This design was run with a modified .lib file in place of the original IHP SG13G2 PDK's. Gate delays, capacitances and power were changed (see the excerpt below), so these are not the results of the original IHP SG13G2. The PDK's .lef, .gds and wire RC files are unchanged.

**src/rtl/aligner_pkg.sv**
```systemverilog
// Shared constants and types for the operand aligner slice.
// DATA_WIDTH (optional macro) overrides the default operand width.
`ifndef DATA_WIDTH
`define DATA_WIDTH 16
`endif

package aligner_pkg;

  localparam int unsigned DATA_W_DEF = `DATA_WIDTH;

  localparam int unsigned DEPTH_DEF  = 8;
  localparam int unsigned DROP_CNT_W = 16;

  typedef logic [$clog2(DEPTH_DEF)-1:0] ptr_t;
  typedef logic [$clog2(DEPTH_DEF):0]   cnt_t;

  // Saturating increment for the drop counters.
  function automatic logic [DROP_CNT_W-1:0] sat_inc(input logic [DROP_CNT_W-1:0] v);
    return (v == '1) ? v : v + DROP_CNT_W'(1);
  endfunction

endpackage

```
**src/rtl/sync_fifo.sv**
```systemverilog
// Single-clock FIFO used per operand stream. The pop request comes from the
// consumer; a write while full is only accepted if a pop frees a slot the
// same cycle, otherwise it is reported through drop.
module sync_fifo #(
    parameter int unsigned DATA_W = 16,
    parameter int unsigned DEPTH  = 8
) (
    input  logic              clk,
    input  logic              rst,
    input  logic              wr_en,
    input  logic [DATA_W-1:0] din,
    input  logic              pop,
    output logic [DATA_W-1:0] dout,
    output logic              empty,
    output logic              full,
    output logic              drop
);
    localparam int unsigned PTR_W = $clog2(DEPTH);

    logic [PTR_W-1:0]  wptr;
    logic [PTR_W-1:0]  rptr;
    logic [PTR_W:0]    count;
    logic [DATA_W-1:0] mem [DEPTH];
    logic              accept;

    // Status from the registered count; write acceptance and drop decision.
    always_comb begin
        full   = (count == (PTR_W+1)'(DEPTH));
        empty  = (count == '0);
        accept = !rst && wr_en && (!full || pop);
        drop   = !rst && wr_en && full && !pop;
        dout   = mem[rptr];
    end

    // Storage write; data needs no reset because count gates every read.
    always_ff @(posedge clk) begin
        if (accept)
            mem[wptr] <= din;
    end

    // Pointer and occupancy bookkeeping.
    always_ff @(posedge clk) begin
        if (rst) begin
            wptr  <= '0;
            rptr  <= '0;
            count <= '0;
        end else begin
            if (accept)
                wptr <= wptr + PTR_W'(1);
            if (pop)
                rptr <= rptr + PTR_W'(1);
            case ({accept, pop})
                2'b10:   count <= count + (PTR_W+1)'(1);
                2'b01:   count <= count - (PTR_W+1)'(1);
                default: count <= count;
            endcase
        end
    end

endmodule

```
**src/rtl/operand_aligner.sv**
```systemverilog
// Aligns two independent operand streams into registered pairs for the adder.
// Optional macro ALIGNER_DROP_CNT_EN adds per-stream saturating drop counters.
module operand_aligner
    import aligner_pkg::*;
#(
    parameter int unsigned DATA_W = DATA_W_DEF,
    parameter int unsigned DEPTH  = DEPTH_DEF
) (
    input  logic              clk,
    input  logic              rst,
    input  logic [DATA_W-1:0] dinp_a,
    input  logic              valid_a,
    input  logic [DATA_W-1:0] dinp_b,
    input  logic              valid_b,
    output logic [DATA_W-1:0] out_a,
    output logic [DATA_W-1:0] out_b,
    output logic              valid_out,
    output logic              full_a,
    output logic              full_b,
    output logic              ovf_a,
    output logic              ovf_b
`ifdef ALIGNER_DROP_CNT_EN
    ,
    output logic [DROP_CNT_W-1:0] drop_cnt_a,
    output logic [DROP_CNT_W-1:0] drop_cnt_b
`endif
);
    logic [DATA_W-1:0] dout_a;
    logic [DATA_W-1:0] dout_b;
    logic              empty_a;
    logic              empty_b;
    logic              drop_a;
    logic              drop_b;
    logic              pop;

    sync_fifo #(.DATA_W(DATA_W), .DEPTH(DEPTH)) u_fifo_a (
        .clk   (clk),
        .rst   (rst),
        .wr_en (valid_a),
        .din   (dinp_a),
        .pop   (pop),
        .dout  (dout_a),
        .empty (empty_a),
        .full  (full_a),
        .drop  (drop_a)
    );

    sync_fifo #(.DATA_W(DATA_W), .DEPTH(DEPTH)) u_fifo_b (
        .clk   (clk),
        .rst   (rst),
        .wr_en (valid_b),
        .din   (dinp_b),
        .pop   (pop),
        .dout  (dout_b),
        .empty (empty_b),
        .full  (full_b),
        .drop  (drop_b)
    );

    // A pair is released whenever both FIFOs hold at least one word.
    always_comb begin
        pop = !rst && !empty_a && !empty_b;
    end

    // Output pair registers and sticky overflow flags.
    always_ff @(posedge clk) begin
        if (rst) begin
            valid_out <= 1'b0;
            out_a     <= '0;
            out_b     <= '0;
            ovf_a     <= 1'b0;
            ovf_b     <= 1'b0;
        end else begin
            valid_out <= pop;
            if (pop) begin
                out_a <= dout_a;
                out_b <= dout_b;
            end
            if (drop_a)
                ovf_a <= 1'b1;
            if (drop_b)
                ovf_b <= 1'b1;
        end
    end

`ifdef ALIGNER_DROP_CNT_EN
    // Saturating per-stream counts of discarded words.
    always_ff @(posedge clk) begin
        if (rst) begin
            drop_cnt_a <= '0;
            drop_cnt_b <= '0;
        end else begin
            if (drop_a)
                drop_cnt_a <= sat_inc(drop_cnt_a);
            if (drop_b)
                drop_cnt_b <= sat_inc(drop_cnt_b);
        end
    end
`endif

endmodule

```
**config.mk**
```make
export PLATFORM = ihp-sg13g2
export DESIGN_NAME = operand_aligner
export DESIGN_NICKNAME = d
export VERILOG_FILES = /design/src/rtl/aligner_pkg.sv /design/src/rtl/sync_fifo.sv /design/src/rtl/operand_aligner.sv
export SDC_FILE = /design/constraint.sdc
export NUM_CORES = 1
export LEC_CHECK = 0
export ABC_AREA = 0
export BUFFER_PORTS_ARGS = -buffer_cell sg13g2_buf_2
export CAP_MARGIN = 0
export CORE_ASPECT_RATIO = 1.2
export CORE_MARGIN = 25
export CORE_UTILIZATION = 50
export CTS_CLUSTER_SIZE = 5
export DETAILED_ROUTE_END_ITERATION = 7
export GPL_TIMING_DRIVEN = 0
export LIB_FILES = /design/modified/sg13g2_stdcell_typ_1p20V_25C.lib
export PLACE_DENSITY = 0.66
export SLEW_MARGIN = 0
export SYNTH_ARGS = -nofsm -noshare
export SYNTH_HDL_FRONTEND = slang
export SYNTH_SLANG_ARGS = --single-unit
export TNS_END_PERCENT = 10
```
**constraint.sdc**
```tcl
create_clock -name clk -period 1.4 [get_ports clk]
set_clock_uncertainty 0.05 [all_clocks]
set_input_delay 0.07 -clock clk [delete_from_list [all_inputs] [get_ports clk]]
set_output_delay 0.07 -clock clk [all_outputs]
set_load 0.02 [all_outputs]
```
**ihp-sg13g2_excerpts/config.mk**
```make
# Excerpt of ihp-sg13g2/config.mk
# A value set with ?= is a default, which the design's own settings replace.
export DONT_USE_CELLS += \
sg13g2_lgcp_1 \
sg13g2_sighold \
sg13g2_slgcp_1 \
sg13g2_dfrbp_2
export IO_PLACER_V ?= Metal2
export IO_PLACER_H ?= Metal3
export MIN_ROUTING_LAYER    ?= Metal2
export MAX_ROUTING_LAYER    ?= Metal5
```
**ihp-sg13g2_excerpts/tech.lef**
```lef
# Excerpt of ihp-sg13g2/lef/sg13g2_tech.lef
LAYER Metal2
  TYPE ROUTING ;
  DIRECTION VERTICAL ;
  PITCH 0.48 ;
  WIDTH 0.20 ;
END Metal2
LAYER Metal3
  TYPE ROUTING ;
  DIRECTION HORIZONTAL ;
  PITCH 0.42 ;
  WIDTH 0.20 ;
END Metal3
LAYER Metal4
  TYPE ROUTING ;
  DIRECTION VERTICAL ;
  PITCH 0.48 ;
  WIDTH 0.20 ;
END Metal4
LAYER Metal5
  TYPE ROUTING ;
  DIRECTION HORIZONTAL ;
  PITCH 0.42 ;
  WIDTH 0.20 ;
END Metal5
# Excerpt of ihp-sg13g2/lef/sg13g2_stdcell.lef
SITE CoreSite
  CLASS CORE ;
  SIZE 0.48 BY 3.78 ;
END CoreSite
```
**ihp-sg13g2_excerpts/setRC.tcl**
```tcl
# Excerpt of ihp-sg13g2/setRC.tcl
# kohm/um and pF/um, for estimates until the routed wires are extracted.
set_layer_rc -layer Metal2 -resistance 2.53519E-03 -capacitance 1.69121E-04
set_layer_rc -layer Metal3 -resistance 1.54329E-03 -capacitance 1.82832E-04
set_layer_rc -layer Metal4 -resistance 6.31424E-04 -capacitance 1.66454E-04
set_layer_rc -layer Metal5 -resistance 6.84051E-04 -capacitance 8.57431E-05
set_wire_rc -signal -resistance 2.07259E-03 -capacitance 1.73072E-04
set_wire_rc -clock -resistance 2.48603E-03 -capacitance 1.44812E-04
```
**ihp-sg13g2_excerpts/modified/cells.lib**
```liberty
/* Modified .lib (not the original IHP SG13G2 values) */
/* An excerpt, not the whole library; the values are the modified ones that the flow read. Cells:
   for some kinds of gate, the type with the most instances after synthesis of run 1. Some cells of
   the worst setup path after synthesis of run 1 are included. Some of that path's arcs have their
   delay table, with only the index points near the path's slews and loads. Of an arc's conditions,
   only those that set its delay on the path are kept. The other tables are samples, cut to their
   first index points. Other cells, attributes and tables are omitted. */
/* /design/modified/sg13g2_stdcell_typ_1p20V_25C.lib (modified) */
library (sg13g2_stdcell_typ_1p20V_25C) {
  delay_model : table_lookup;
  capacitive_load_unit (1,pf);
  leakage_power_unit : "1pW";
  time_unit : "1ns";
  voltage_unit : "1V";
  nom_voltage : 1.2;
  power_lut_template (POWER_7x7ds1) {
    variable_1 : input_transition_time;
    variable_2 : total_output_net_capacitance;
  }
  lu_table_template (TIMING_DELAY_7x7ds1) {
    variable_1 : input_net_transition;
    variable_2 : total_output_net_capacitance;
  }
  power_lut_template (passive_POWER_7x1ds1) {
    variable_1 : input_transition_time;
  }
  cell (sg13g2_a21oi_1) {
    area : 9.072;
    cell_leakage_power : 60.6728;
    pin (Y) {
      direction : "output";
      function : "!((A1*A2)+B1)";
      timing () {
        related_pin : "A1";
        timing_sense : negative_unate;
        timing_type : combinational;
        cell_rise (TIMING_DELAY_7x7ds1) {
          index_1 ("0.0186, 0.0966");
          index_2 ("0.001, 0.0234");
          values ( \
            "0.0450338, 0.171555", \
            "0.0697419, 0.202716" \
          );
        }
      }
      internal_power () {
        related_pin : "B1";
        rise_power (POWER_7x7ds1) {
          index_1 ("0.0186, 0.0966, 0.174");
          index_2 ("0.001, 0.0234, 0.039");
          values ( \
            "0.00456389, 0.00547449, 0.00539049", \
            "0.00444292, 0.00496802, 0.00506577", \
            "0.00475632, 0.00481223, 0.00493333" \
          );
        }
      }
    }
    pin (A1) {
      direction : "input";
      capacitance : 0.00250155;
    }
    pin (A2) {
      direction : "input";
      capacitance : 0.00253108;
    }
    pin (B1) {
      direction : "input";
      capacitance : 0.00238898;
    }
  }
  cell (sg13g2_and3_1) {
    area : 12.7008;
    cell_leakage_power : 148.129;
    pin (X) {
      direction : "output";
      function : "(A*B*C)";
    }
    pin (A) {
      direction : "input";
      capacitance : 0.00205393;
    }
    pin (B) {
      direction : "input";
      capacitance : 0.00203667;
    }
    pin (C) {
      direction : "input";
      capacitance : 0.00204321;
    }
  }
  cell (sg13g2_and4_1) {
    area : 14.5152;
    pin (X) {
      direction : "output";
      function : "(A*B*C*D)";
      timing () {
        related_pin : "C";
        timing_sense : positive_unate;
        timing_type : combinational;
        cell_fall (TIMING_DELAY_7x7ds1) {
          index_1 ("0.0186, 0.0966");
          index_2 ("0.001, 0.0234, 0.039");
          values ( \
            "0.0802857, 0.144759, 0.183484", \
            "0.122893, 0.188213, 0.227081" \
          );
        }
      }
    }
    pin (A) {
      direction : "input";
      capacitance : 0.00191951;
    }
    pin (B) {
      direction : "input";
      capacitance : 0.00202159;
    }
    pin (C) {
      direction : "input";
      capacitance : 0.00201786;
    }
    pin (D) {
      direction : "input";
      capacitance : 0.00202431;
    }
  }
  cell (sg13g2_buf_1) {
    area : 7.2576;
    cell_leakage_power : 61.7775;
    pin (X) {
      direction : "output";
      function : "A";
    }
    pin (A) {
      direction : "input";
      capacitance : 0.00201442;
    }
  }
  cell (sg13g2_buf_16) {
    area : 45.36;
    pin (X) {
      direction : "output";
      function : "A";
      timing () {
        related_pin : "A";
        timing_sense : positive_unate;
        timing_type : combinational;
        cell_fall (TIMING_DELAY_7x7ds1) {
          index_1 ("0.0186, 0.0966");
          index_2 ("0.001, 0.3744");
          values ( \
            "0.0416611, 0.0855096", \
            "0.0661036, 0.110806" \
          );
        }
      }
    }
    pin (A) {
      direction : "input";
      capacitance : 0.0151744;
    }
  }
  cell (sg13g2_dfrbpq_1) {
    area : 48.9888;
    cell_leakage_power : 408.413;
    pin (Q) {
      direction : "output";
      function : "IQ";
      timing () {
        related_pin : "CLK";
        timing_sense : non_unate;
        timing_type : rising_edge;
        cell_fall (TIMING_DELAY_7x7ds1) {
          index_1 ("0.0186, 0.0966, 0.174");
          index_2 ("0.001, 0.0234");
          values ( \
            "0.109542, 0.148474", \
            "0.136245, 0.175266", \
            "0.154196, 0.193196" \
          );
        }
      }
    }
    pin (CLK) {
      direction : "input";
      capacitance : 0.0026035;
      internal_power () {
        rise_power (passive_POWER_7x1ds1) {
          index_1 ("0.0186, 0.0966");
          values ( \
            "0.0204366, 0.0197219" \
          );
        }
      }
    }
    pin (D) {
      direction : "input";
      capacitance : 0.00133444;
    }
    pin (RESET_B) {
      direction : "input";
      capacitance : 0.00478146;
    }
    ff (IQ,IQN) {
      clear : "RESET_B'";
      clocked_on : "CLK";
      next_state : "D";
    }
  }
  cell (sg13g2_inv_1) {
    area : 5.4432;
    cell_leakage_power : 49.7725;
    pin (Y) {
      direction : "output";
      function : "!(A)";
      timing () {
        related_pin : "A";
        timing_sense : negative_unate;
        timing_type : combinational;
        cell_rise (TIMING_DELAY_7x7ds1) {
          index_1 ("0.0186, 0.0966, 0.174");
          index_2 ("0.001, 0.0234, 0.039");
          values ( \
            "0.0211816, 0.0874438, 0.131981", \
            "0.0410284, 0.1312, 0.177512", \
            "0.0509431, 0.165861, 0.217574" \
          );
        }
      }
    }
    pin (A) {
      direction : "input";
      capacitance : 0.00249468;
    }
  }
  cell (sg13g2_mux2_1) {
    area : 18.144;
    cell_leakage_power : 234.022;
    pin (X) {
      direction : "output";
      function : "(!S*A0)+(S*A1)";
      timing () {
        related_pin : "S";
        timing_sense : negative_unate;
        timing_type : combinational;
        when : "(A0 * !A1)";
        cell_rise (TIMING_DELAY_7x7ds1) {
          index_1 ("0.0186, 0.0966, 0.174");
          index_2 ("0.001, 0.0234, 0.039");
          values ( \
            "0.101695, 0.162628, 0.201069", \
            "0.130999, 0.192024, 0.230477", \
            "0.149224, 0.210226, 0.24861" \
          );
        }
      }
      internal_power () {
        related_pin : "S";
        rise_power (POWER_7x7ds1) {
          index_1 ("0.0186, 0.0966");
          index_2 ("0.001, 0.0234");
          values ( \
            "0.0135244, 0.0140915", \
            "0.0133883, 0.0139266" \
          );
        }
      }
    }
    pin (A0) {
      direction : "input";
      capacitance : 0.00189077;
    }
    pin (A1) {
      direction : "input";
      capacitance : 0.00196153;
    }
    pin (S) {
      direction : "input";
      capacitance : 0.00343421;
    }
  }
  cell (sg13g2_nand3_1) {
    area : 9.072;
    cell_leakage_power : 74.9789;
    pin (Y) {
      direction : "output";
      function : "!(A*B*C)";
      timing () {
        related_pin : "C";
        timing_sense : negative_unate;
        timing_type : combinational;
        cell_fall (TIMING_DELAY_7x7ds1) {
          index_1 ("0.0186, 0.0966");
          index_2 ("0.001, 0.0234, 0.039");
          values ( \
            "0.0474354, 0.159786, 0.236918", \
            "0.0688011, 0.185723, 0.263269" \
          );
        }
      }
    }
    pin (A) {
      direction : "input";
      capacitance : 0.00267819;
    }
    pin (B) {
      direction : "input";
      capacitance : 0.00279883;
    }
    pin (C) {
      direction : "input";
      capacitance : 0.00277063;
    }
  }
  cell (sg13g2_nor2b_1) {
    area : 9.072;
    cell_leakage_power : 108.114;
    pin (Y) {
      direction : "output";
      function : "!(A+!B_N)";
    }
    pin (A) {
      direction : "input";
      capacitance : 0.00198797;
    }
    pin (B_N) {
      direction : "input";
      capacitance : 0.00154083;
    }
  }
  cell (sg13g2_nor4_2) {
    area : 21.7728;
    pin (Y) {
      direction : "output";
      function : "!(A+B+C+D)";
      timing () {
        related_pin : "A";
        timing_sense : negative_unate;
        timing_type : combinational;
        cell_rise (TIMING_DELAY_7x7ds1) {
          index_1 ("0.0186, 0.0966");
          index_2 ("0.001, 0.0468, 0.078");
          values ( \
            "0.082291, 0.285724, 0.422166", \
            "0.101128, 0.304969, 0.4419" \
          );
        }
      }
    }
    pin (A) {
      direction : "input";
      capacitance : 0.00391604;
    }
    pin (B) {
      direction : "input";
      capacitance : 0.00388767;
    }
    pin (C) {
      direction : "input";
      capacitance : 0.003857;
    }
    pin (D) {
      direction : "input";
      capacitance : 0.0037631;
    }
  }
  cell (sg13g2_o21ai_1) {
    area : 9.072;
    cell_leakage_power : 121.574;
    pin (Y) {
      direction : "output";
      function : "!((A1+A2)*B1)";
      timing () {
        related_pin : "A1";
        timing_sense : negative_unate;
        timing_type : combinational;
        cell_rise (TIMING_DELAY_7x7ds1) {
          index_1 ("0.0186, 0.0966");
          index_2 ("0.001, 0.0234");
          values ( \
            "0.0407733, 0.136412", \
            "0.0581625, 0.15618" \
          );
        }
      }
    }
    pin (A1) {
      direction : "input";
      capacitance : 0.00300068;
    }
    pin (A2) {
      direction : "input";
      capacitance : 0.00297313;
    }
    pin (B1) {
      direction : "input";
      capacitance : 0.00285657;
    }
  }
  cell (sg13g2_or4_1) {
    area : 14.5152;
    cell_leakage_power : 76.9476;
    pin (X) {
      direction : "output";
      function : "(A+B+C+D)";
      timing () {
        related_pin : "A";
        timing_sense : positive_unate;
        timing_type : combinational;
        cell_rise (TIMING_DELAY_7x7ds1) {
          index_1 ("0.0186, 0.0966, 0.174");
          index_2 ("0.001, 0.0234, 0.039");
          values ( \
            "0.058093, 0.117984, 0.155983", \
            "0.0951418, 0.154901, 0.192913", \
            "0.120743, 0.181565, 0.219438" \
          );
        }
      }
    }
    pin (A) {
      direction : "input";
      capacitance : 0.00173386;
    }
    pin (B) {
      direction : "input";
      capacitance : 0.00167309;
    }
    pin (C) {
      direction : "input";
      capacitance : 0.00165114;
    }
    pin (D) {
      direction : "input";
      capacitance : 0.00159613;
    }
  }
  cell (sg13g2_tiehi) {
    area : 7.2576;
    cell_leakage_power : 48.1949;
    pin (L_HI) {
      direction : "output";
      function : "1";
    }
  }
  cell (sg13g2_xor2_1) {
    area : 14.5152;
    cell_leakage_power : 101.649;
    pin (X) {
      direction : "output";
      function : "(A^B)";
      timing () {
        related_pin : "A";
        timing_sense : non_unate;
        timing_type : combinational;
        cell_rise (TIMING_DELAY_7x7ds1) {
          index_1 ("0.0186, 0.0966");
          index_2 ("0.001, 0.0234");
          values ( \
            "0.0540281, 0.175414", \
            "0.0803524, 0.205866" \
          );
        }
      }
    }
    pin (A) {
      direction : "input";
      capacitance : 0.00488348;
    }
    pin (B) {
      direction : "input";
      capacitance : 0.00436527;
    }
  }
}
```
Results with the modified .lib:
* Cells and area after synthesis of run 1, for the excerpt's cell types
Cells by type:
- dfrbpq_1 | count 311, area of all instances 15235.5 um2
- mux2_1 | count 262, area of all instances 4753.7 um2
- a21oi_1 | count 76, area of all instances 689.5 um2
- buf_1 | count 73, area of all instances 529.8 um2
- o21ai_1 | count 38, area of all instances 344.7 um2
- nor2b_1 | count 36, area of all instances 326.6 um2
- nand3_1 | count 16, area of all instances 145.2 um2
- inv_1 | count 8, area of all instances 43.5 um2
- xor2_1 | count 4, area of all instances 58.1 um2
- and3_1 | count 4, area of all instances 50.8 um2
- buf_16 | count 3, area of all instances 136.1 um2
- nor4_2 | count 3, area of all instances 65.3 um2
- and4_1 | count 3, area of all instances 43.5 um2
- or4_1 | count 3, area of all instances 43.5 um2
- tiehi | count 1, area of all instances 7.3 um2
- types not in the excerpt (19) | count 190, area of all instances 3897.3 um2
- all cells | count 1031, area of all instances 26370.4 um2

* Worst setup path after synthesis of run 1, arc by arc
No wires, ideal clock.
Launch: kind reg-to-reg, launch clock arrival 0.0000 ns
Arcs:
- dfrbpq_1 | pins CLK->Q, edges rise->fall, input transition 0.0000 ns, output load 0.0149 pF, arc delay 0.1274 ns, output arrival 0.1274 ns
- buf_16 | pins A->X, edges fall->fall, input transition 0.0386 ns, output load 0.0196 pF, arc delay 0.0501 ns, output arrival 0.1775 ns
- nor4_2 | pins A->Y, edges fall->rise, input transition 0.0135 ns, output load 0.0078 pF, arc delay 0.1110 ns, output arrival 0.2885 ns
- buf_8 | pins A->X, edges rise->rise, input transition 0.0937 ns, output load 0.0210 pF, arc delay 0.0662 ns, output arrival 0.3547 ns
- nand3_1 | pins C->Y, edges rise->fall, input transition 0.0181 ns, output load 0.0032 pF, arc delay 0.0581 ns, output arrival 0.4128 ns
- buf_4 | pins A->X, edges fall->fall, input transition 0.0460 ns, output load 0.0255 pF, arc delay 0.0611 ns, output arrival 0.4739 ns
- and4_1 | pins C->X, edges fall->fall, input transition 0.0231 ns, output load 0.0032 pF, arc delay 0.0890 ns, output arrival 0.5629 ns
- buf_4 | pins A->X, edges fall->fall, input transition 0.0274 ns, output load 0.0353 pF, arc delay 0.0597 ns, output arrival 0.6226 ns
- buf_16 | pins A->X, edges fall->fall, input transition 0.0274 ns, output load 0.0340 pF, arc delay 0.0483 ns, output arrival 0.6709 ns
- mux2_1 | pins S->X, edges fall->rise, input transition 0.0149 ns, output load 0.0013 pF, arc delay 0.1012 ns, output arrival 0.7721 ns
End of the path: data arrival time 0.7721 ns, required time 1.2670 ns, path slack 0.4949 ns

Results with the modified .lib:
==> impl_metrics.env, run 1 <==
export IMPL_design_portCount=73
export IMPL_overall_global_routing_usage_pct=8.82
export IMPL_cts_setup_buffers=0
export IMPL_worst_path_dominant_cell_family="buffers and inverters"
export IMPL_number_of_detailed_route_iterations_in_the_first_pass=4
export IMPL_power_switching_w=0.00558
export IMPL_ys_warn_count=1
export IMPL_max_stage_delay_ns=0.16
export IMPL_timing_worst_setup_path_type="register to register"
export IMPL_whs_ns=0.0113
export IMPL_run_status="finished with violations"
export IMPL_vdd_drop_max_v=0.0242
export IMPL_floorplan_initialDensity_pct=50.6
export IMPL_cp_cell_sequence="buf_4, buf_1, nor4_2, buf_8, buf_1, and3_1, buf_4, nor3_2, buf_4, buf_8, buf_1, mux2_1"
export IMPL_vias_in_the_first_global_route=9863
export IMPL_global_route_overflow_total=0
export IMPL_chipWidth_um=260
export IMPL_clk_transition_reported_paths_ns=0.01
export IMPL_max_cap_violations=0
export IMPL_timing_critical_path_arrival_ns=1.39
export IMPL_clk_path_buf_depth=3
export IMPL_powerDensity_nw_per_um2=1380
export IMPL_report_final_setup_viol=0
export IMPL_port_buffers=37
export IMPL_synth_seq_cells=311
export IMPL_power_switching_fraction_pct=12.0
export IMPL_tapcell_inserted=0
export IMPL_later_pin_clock_latency_in_the_skew_report_ns=0.23
export IMPL_power_share_combinational_pct=10.8
export IMPL_final_antenna_net_count=0
export IMPL_yosysSeqAreaShare_pct=57.8
export IMPL_drt_total_wl_mm=52.1
export IMPL_ys_top_cells_by_area="sg13g2_dfrbpq_1 (58%), sg13g2_mux2_1 (18%), sg13g2_mux4_1 (9.2%)"
export IMPL_initialDrtViolationCount=438
export IMPL_final_number_of_hold_violating_endpoints=0
export IMPL_synthesized_cell_area_um2=26400
export IMPL_final_setup_tns_ns=0
export IMPL_clock_tree_root_cell="sg13g2_buf_8"
export IMPL_maxSlewViolCount=0
export IMPL_crit_required_ns=1.49
export IMPL_slowest_stage="sg13g2_and3_1"
export IMPL_power_internal_w=0.0409
export IMPL_max_slew_margin_pct=88.9
export IMPL_wire_length_of_the_first_global_routing_pass_mm=77.6
export IMPL_layout_drive_gt1_share_pct=12.8
export IMPL_critPathMaxFanout=8
export IMPL_finalCritPeriodShare_pct=92.7
export IMPL_violations_in_the_final_reports="max-fanout violations"
export IMPL_grt_start_max_net_pins=17
export IMPL_critical_path_endpoint_type="register"
export IMPL_rsz_0062_raised_after_global_routing="no"
export IMPL_die_h_um=302
export IMPL_number_of_antenna_violations_at_the_first_check_in_global_routing=0
export IMPL_placeableCoreArea_um2=52100
export IMPL_clock_tree_from_tritoncts="built"
export IMPL_numCtsBuffers=80
export IMPL_tightestPinTransition_ns=0.279
export IMPL_cp_num_buf_inv=8
export IMPL_worst_setup_path_start_kind="register"
export IMPL_num_vias=9004
export IMPL_post_synth_cell_area_avg_um2=25.6
export IMPL_post_synth_num_cell_types=34
export IMPL_place_detailed_hpwl_mm=38.3
export IMPL_drt_drc_violations_left=0
export IMPL_fanout_violations=1
export IMPL_ctsHtreeMaxLevel=4
export IMPL_detail_route_wl_per_cell_um=33.7
export IMPL_clock_sink_count=311
export IMPL_clock_power_share_pct=32.7
export IMPL_areaGrowthSynthToFinish_pct=27.5
export IMPL_mostFrequentLayoutCells="sg13g2_dfrbpq_1 (311), sg13g2_tiehi (311), sg13g2_mux2_1 (262)"
export IMPL_synth_largest_area_cell="sg13g2_dfrbpq_1"
export IMPL_die_area_um2=78300
export IMPL_antenna_diode_count=0
export IMPL_maxClockFrequency_ghz=0.770
export IMPL_finalWeightedCongestion=0.467
export IMPL_vias_per_cell=5.82
export IMPL_finalWorstPathRequiredPeriod_ns=1.30
export IMPL_synthDominantCellAreaShare_pct=57.8
export IMPL_leakagePower_nw=1150
export IMPL_nets=1581
export IMPL_synth_flop_cell="sg13g2_dfrbpq_1"
export IMPL_synth_cells=1031
export IMPL_sequentialPowerShare_pct=56.5
export IMPL_std_cell_rows=66
export IMPL_timing_hold_worst_class="primary input to register"
[stage by stage]
step,utilization (%),total power (W),setup slack [ns],std cells,cell area [µm²]
5_1_grt,64.5,0.0474,0.00135,1546,33600
6_report,64.5,0.0464,0.102,1546,33600
3_5_place_dp,56.3,0.0313,-0.0925,1432,29300
2_1_floorplan,-,0.0296,0.495,1341,28600
3_3_place_gp,55.6,0.0309,0.287,1378,29000
4_1_cts,64.4,0.0466,0.0233,1546,33600
[state kept, by name, summed over array words and instances, names as in the netlist]
register / cells
u_fifo_a.mem: 128
u_fifo_b.mem: 128
out_a: 16
out_b: 16
u_fifo_a.count: 4
u_fifo_b.count: 4
u_fifo_a.rptr: 3
u_fifo_a.wptr: 3
u_fifo_b.rptr: 3
u_fifo_b.wptr: 3
ovf_a: 1
ovf_b: 1
valid_out: 1
[per-layer routing]
layer	vias up	routed length, µm	GRT usage, %
Metal3	102	20300	12.2
Metal2	4141	30800	24.2
Metal4	0	1030	0.395
Metal1	4761	-	-
Metal5	-	0	0
[area by class of cell]
class                           instances  area, µm²
Inverter                                9       50.8
Tie cell                              311       2260
Multi-Input combinational cell        582       9650
Sequential cell                       311      15200
Buffer                                128       1440
Clock buffer                           82       3680
Fill cell                            2360      18500
Clock inverter                          1       5.44
Timing Repair Buffer                  122       1300
[power groups by stage]
stage | registers [W] | logic, W | clock network, W
global placement | 0.0263 | 0.00463 | 0
finish | 0.0262 | 0.00502 | 0.0152
detailed placement | 0.0264 | 0.00494 | 0
global route | 0.0264 | 0.00545 | 0.0156
floorplan | 0.0264 | 0.00321 | 0
CTS | 0.0263 | 0.00507 | 0.0152
[worst paths after layout]
| kind | start | endpoint | slack, ns | cells past startpoint |
|---|---|---|---|---|
| hold / removal | dinp_a[7] | u_fifo_a.mem[1][7]$_DFFE_PP_ | 0.01 | 2 |
| setup reg to reg | u_fifo_a.count[1]$_SDFFE_PP0P_ | u_fifo_b.mem[6][11]$_DFFE_PP_ | 0.10 | 12 |
| setup / recovery | u_fifo_a.count[1]$_SDFFE_PP0P_ | u_fifo_b.mem[6][11]$_DFFE_PP_ | 0.10 | 12 |
| hold reg to reg | ovf_a$_SDFFE_PP0P_ | ovf_a$_SDFFE_PP0P_ | 0.15 | 2 |
[logic make-up (layout without fill, tap and decap cells)]
family / Yosys count / after routing / synth area share [%]
AND/OR/NAND/NOR: 130 / 130 / 4.76
other: 1 / 311 / 0.0275
XOR/XNOR: 7 / 7 / 0.385
AO/OA/AOI/OAI: 119 / 119 / 4.16
buffers and inverters: 137 / 342 / 5.61
multiplexers: 326 / 326 / 27.3
flip-flops: 311 / 311 / 57.8
[worst register-to-register path, stage by stage, from the launching register on]
cell	delay [ns]
sg13g2_dfrbpq_1	0.11
sg13g2_buf_4	0.04
sg13g2_buf_1	0.08
sg13g2_nor4_2	0.11
sg13g2_buf_8	0.06
sg13g2_buf_1	0.09
sg13g2_and3_1	0.16
sg13g2_buf_4	0.07
sg13g2_nor3_2	0.03
sg13g2_buf_4	0.06
sg13g2_buf_8	0.06
sg13g2_buf_1	0.13
sg13g2_mux2_1	0.15
[cell usage after synthesis, drive strengths merged, types with 4 or more instances]
cell type  number
buf           128
a21oi          76
nor3           14
o21ai          38
nand2           8
nor2b          36
xor2            4
dfrbpq        311
nand4          10
inv             9
mux2          262
and3            4
nor2           25
mux4           64
nand3          16
[repair_timing]
action,CTS,global route
endpoints found under the setup margin,60,85
gates resized for setup,13,12
hold buffers,31,0
hold endpoints to repair,227,0
cloned,0,0
No activity file was read; power rests on OpenSTA's default activity.
==> run 2, diff against run 1 <==
Settings changed: BUFFER_PORTS_ARGS -buffer_cell sg13g2_buf_2 to -buffer_cell sg13g2_buf_4, CORE_UTILIZATION 50 to 55, PLACE_DENSITY 0.66 to 0.72.
Results with the modified .lib:
==> run 2 against run 1 <==
  * The run still ends with max-fanout violations unresolved
  * Wire length decreased by 4.5%
  * Combinational power increased by 4%
  * Global-route usage increased by 0.30 points
  * Register-to-register slack got worse by 0.02 ns
  * Die area decreased by 7.5%
  * Non-clock buffer count increased by 2
  * Maximum frequency decreased by 1.7%
  * Critical endpoint is now u_fifo_b.mem[6][13]$_DFFE_PP_
==> impl_metrics.env, run 2 (synthesis gave the netlist of run 1 again) <==
export IMPL_run_status="finished with violations"
export IMPL_violations_in_the_final_reports="max-fanout violations"
export IMPL_std_cell_rows=63
export IMPL_r2r_setup_slack_ns=0.08
export IMPL_timing_rr_start="u_fifo_a.count[1]$_SDFFE_PP0P_"
export IMPL_finalWeightedCongestion=0.490
export IMPL_clock_tree_from_tritoncts="built"
export IMPL_report_final_setup_viol=0
export IMPL_timing_critical_path_arrival_ns=1.41
export IMPL_critical_path_endpoint_type="register"
export IMPL_detailroute_wirelength_metal4_mm=1.20
export IMPL_biggestRegsByFlops="u_fifo_a.mem x128, u_fifo_b.mem x128"
export IMPL_tapcell_inserted=0
export IMPL_powerDensity_nw_per_um2=1380
export IMPL_rsz_0062_raised_after_global_routing="no"
export IMPL_initialDrtViolationCount=491
export IMPL_tightestPinTransition_ns=0.268
export IMPL_drt_total_wl_mm=49.7
export IMPL_nets=1583
export IMPL_port_buffers=37
export IMPL_timing_hold_worst_class="primary input to register"
export IMPL_numCtsBuffers=80
export IMPL_cp_num_buf_inv=8
export IMPL_max_cap_violations=0
export IMPL_final_core_utilization_pct=71.3
export IMPL_setup_slack_ns=0.0792
export IMPL_antenna_diode_count=0
export IMPL_detail_route_wl_per_cell_um=32.1
export IMPL_fanout_violations=1
export IMPL_crit_required_ns=1.49
export IMPL_layout_drive_gt1_share_pct=12.5
export IMPL_wire_length_of_the_first_global_routing_pass_mm=74.5
export IMPL_floorplan_initialDensity_pct=55.6
export IMPL_final_number_of_hold_violating_endpoints=0
export IMPL_wirelength_metal2_mm=28.9
export IMPL_clk_path_buf_depth=3
export IMPL_num_vias=9162
export IMPL_fill_cells=1910
export IMPL_placeableCoreArea_um2=47400
export IMPL_mostFrequentLayoutCells="sg13g2_dfrbpq_1 (311), sg13g2_tiehi (311), sg13g2_mux2_1 (262)"
export IMPL_timing_worst_setup_path_type="register to register"
export IMPL_reg2reg_depth=12
export IMPL_worst_setup_path_start_kind="register"
export IMPL_number_of_detailed_route_iterations_in_the_first_pass=4
export IMPL_clock_tree_root_cell="sg13g2_buf_8"
export IMPL_cp_cell_sequence="buf_4, buf_1, nor4_2, buf_8, buf_1, and3_1, buf_4, nor3_2, buf_4, buf_8, buf_1, mux2_1"
export IMPL_slowest_stage="sg13g2_and3_1"
export IMPL_final_setup_tns_ns=0
export IMPL_chipWidth_um=250
export IMPL_overall_global_routing_usage_pct=9.12
export IMPL_vias_in_the_first_global_route=9685
export IMPL_worst_path_dominant_cell_family="buffers and inverters"
export IMPL_global_route_overflow_total=0
export IMPL_die_h_um=290
export IMPL_finalCritPeriodShare_pct=94.3
export IMPL_clock_sink_count=311
export IMPL_place_detailed_hpwl_mm=36.6
export IMPL_finish_cell_count_without_fillers=1548
export IMPL_finalWorstPathRequiredPeriod_ns=1.32
export IMPL_max_slew_margin_pct=89.3
export IMPL_overall_power_of_the_completed_layout_w=0.0466
export IMPL_placed_cells_incl_taps=1432
export IMPL_post_place_ws_ns=-0.0701
export IMPL_clk_transition_reported_paths_ns=0.01
export IMPL_grt_start_max_net_pins=17
export IMPL_vdd_drop_max_v=0.0231
export IMPL_number_of_antenna_violations_at_the_first_check_in_global_routing=0
export IMPL_design_portCount=73
export IMPL_min_delay_start="valid_a"
export IMPL_critPathMaxFanout=8
export IMPL_worstHoldPathCells=4
export IMPL_areaGrowthSynthToFinish_pct=28.2
export IMPL_drt_drc_violations_left=0
export IMPL_die_area_um2=72400
export IMPL_ctsHtreeMaxLevel=4
export IMPL_maxClockFrequency_ghz=0.757
export IMPL_later_pin_clock_latency_in_the_skew_report_ns=0.24
export IMPL_min_to="u_fifo_a.wptr[0]$_SDFFE_PP0P_"
export IMPL_routed_wl_metal3_mm=19.6
export IMPL_leakagePower_nw=908
export IMPL_final_antenna_net_count=0
export IMPL_maxSlewViolCount=0
export IMPL_max_stage_delay_ns=0.16
export IMPL_crit_reg2reg_capture="u_fifo_b.mem[6][13]$_DFFE_PP_"
export IMPL_vias_per_cell=5.92
-- run 2: changes by cell type in the layout (fill, tap and decap cells not counted), sizes merged --
| cell | previous run | this run |
|---|---|---|
| dlygate4sd3 | 31 | 33 |
-- run 2: cell type report --
class	count	area, µm²	area share, %
clock inverter	1	5.44	0.0161
sequential	311	15200	45.1
inverter	9	50.8	0.150
clock buffer	82	3680	10.9
timing repair buffer	124	1510	4.46
multi-input combinational	582	9650	28.5
buffer	128	1440	4.24
tie	311	2260	6.67
-- run 2: worst max path at each step --
stage                                         startpoint  depth (start not counted)                       endpoint  slack, ns
after floorplan           u_fifo_b.count[3]$_SDFFE_PP0P_                          9  u_fifo_a.mem[6][10]$_DFFE_PP_       0.49
after global placement     u_fifo_a.rptr[1]$_SDFFE_PP0P_                          5          out_a[5]$_SDFFE_PP0P_       0.29
after detailed placement  u_fifo_b.count[0]$_SDFFE_PP0P_                         13   u_fifo_a.mem[6][9]$_DFFE_PP_      -0.07
after CTS                 u_fifo_b.count[0]$_SDFFE_PP0P_                         13   u_fifo_a.mem[0][5]$_DFFE_PP_      0.008
after global routing      u_fifo_a.count[1]$_SDFFE_PP0P_                         12  u_fifo_b.mem[1][12]$_DFFE_PP_      0.005
final                     u_fifo_a.count[1]$_SDFFE_PP0P_                         12  u_fifo_b.mem[6][13]$_DFFE_PP_       0.08
-- run 2: report_power, final --
| part | switching, W | internal, W | total (W) |
|---|---|---|---|
| combinational | 0.00203 | 0.00319 | 0.00522 |
| sequential | 0.000450 | 0.0258 | 0.0263 |
| clock | 0.00304 | 0.0121 | 0.0151 |
| total | 0.00552 | 0.0411 | 0.0466 |
-- run 2: worst reg2reg max path, delay by kind of cell, from the launching register on --
family | cells | stage delay [ns]
and+or+nand+nor | 3 | 0.30
buffers and inverters | 8 | 0.63
DFF | 1 | 0.11
muxes | 1 | 0.15
-- run 2: what timing repair did --
action	in CTS	in global routing
setup buffers	0	0
setup endpoints to repair	48	78
resized for setup	7	10
hold buffers	33	0
endpoints found under the hold margin	249	0
-- run 2: per-layer routing --
metal	global-route usage, %	share of wire (%)
Metal2	24.4	58
Metal4	0.0827	2.4
Metal5	0	0.026
Metal3	13.1	39
-- run 2: metrics by stage --
| stage | hold WS (ns) | instance area (µm²) |
|---|---|---|
| floorplan | 0.156 | 28600 |
| global placement | 0.146 | 29200 |
| detailed placement | 0.150 | 29500 |
| CTS | 0.0253 | 33800 |
| global route | 0.0521 | 33800 |
| finish | 0.0422 | 33800 |
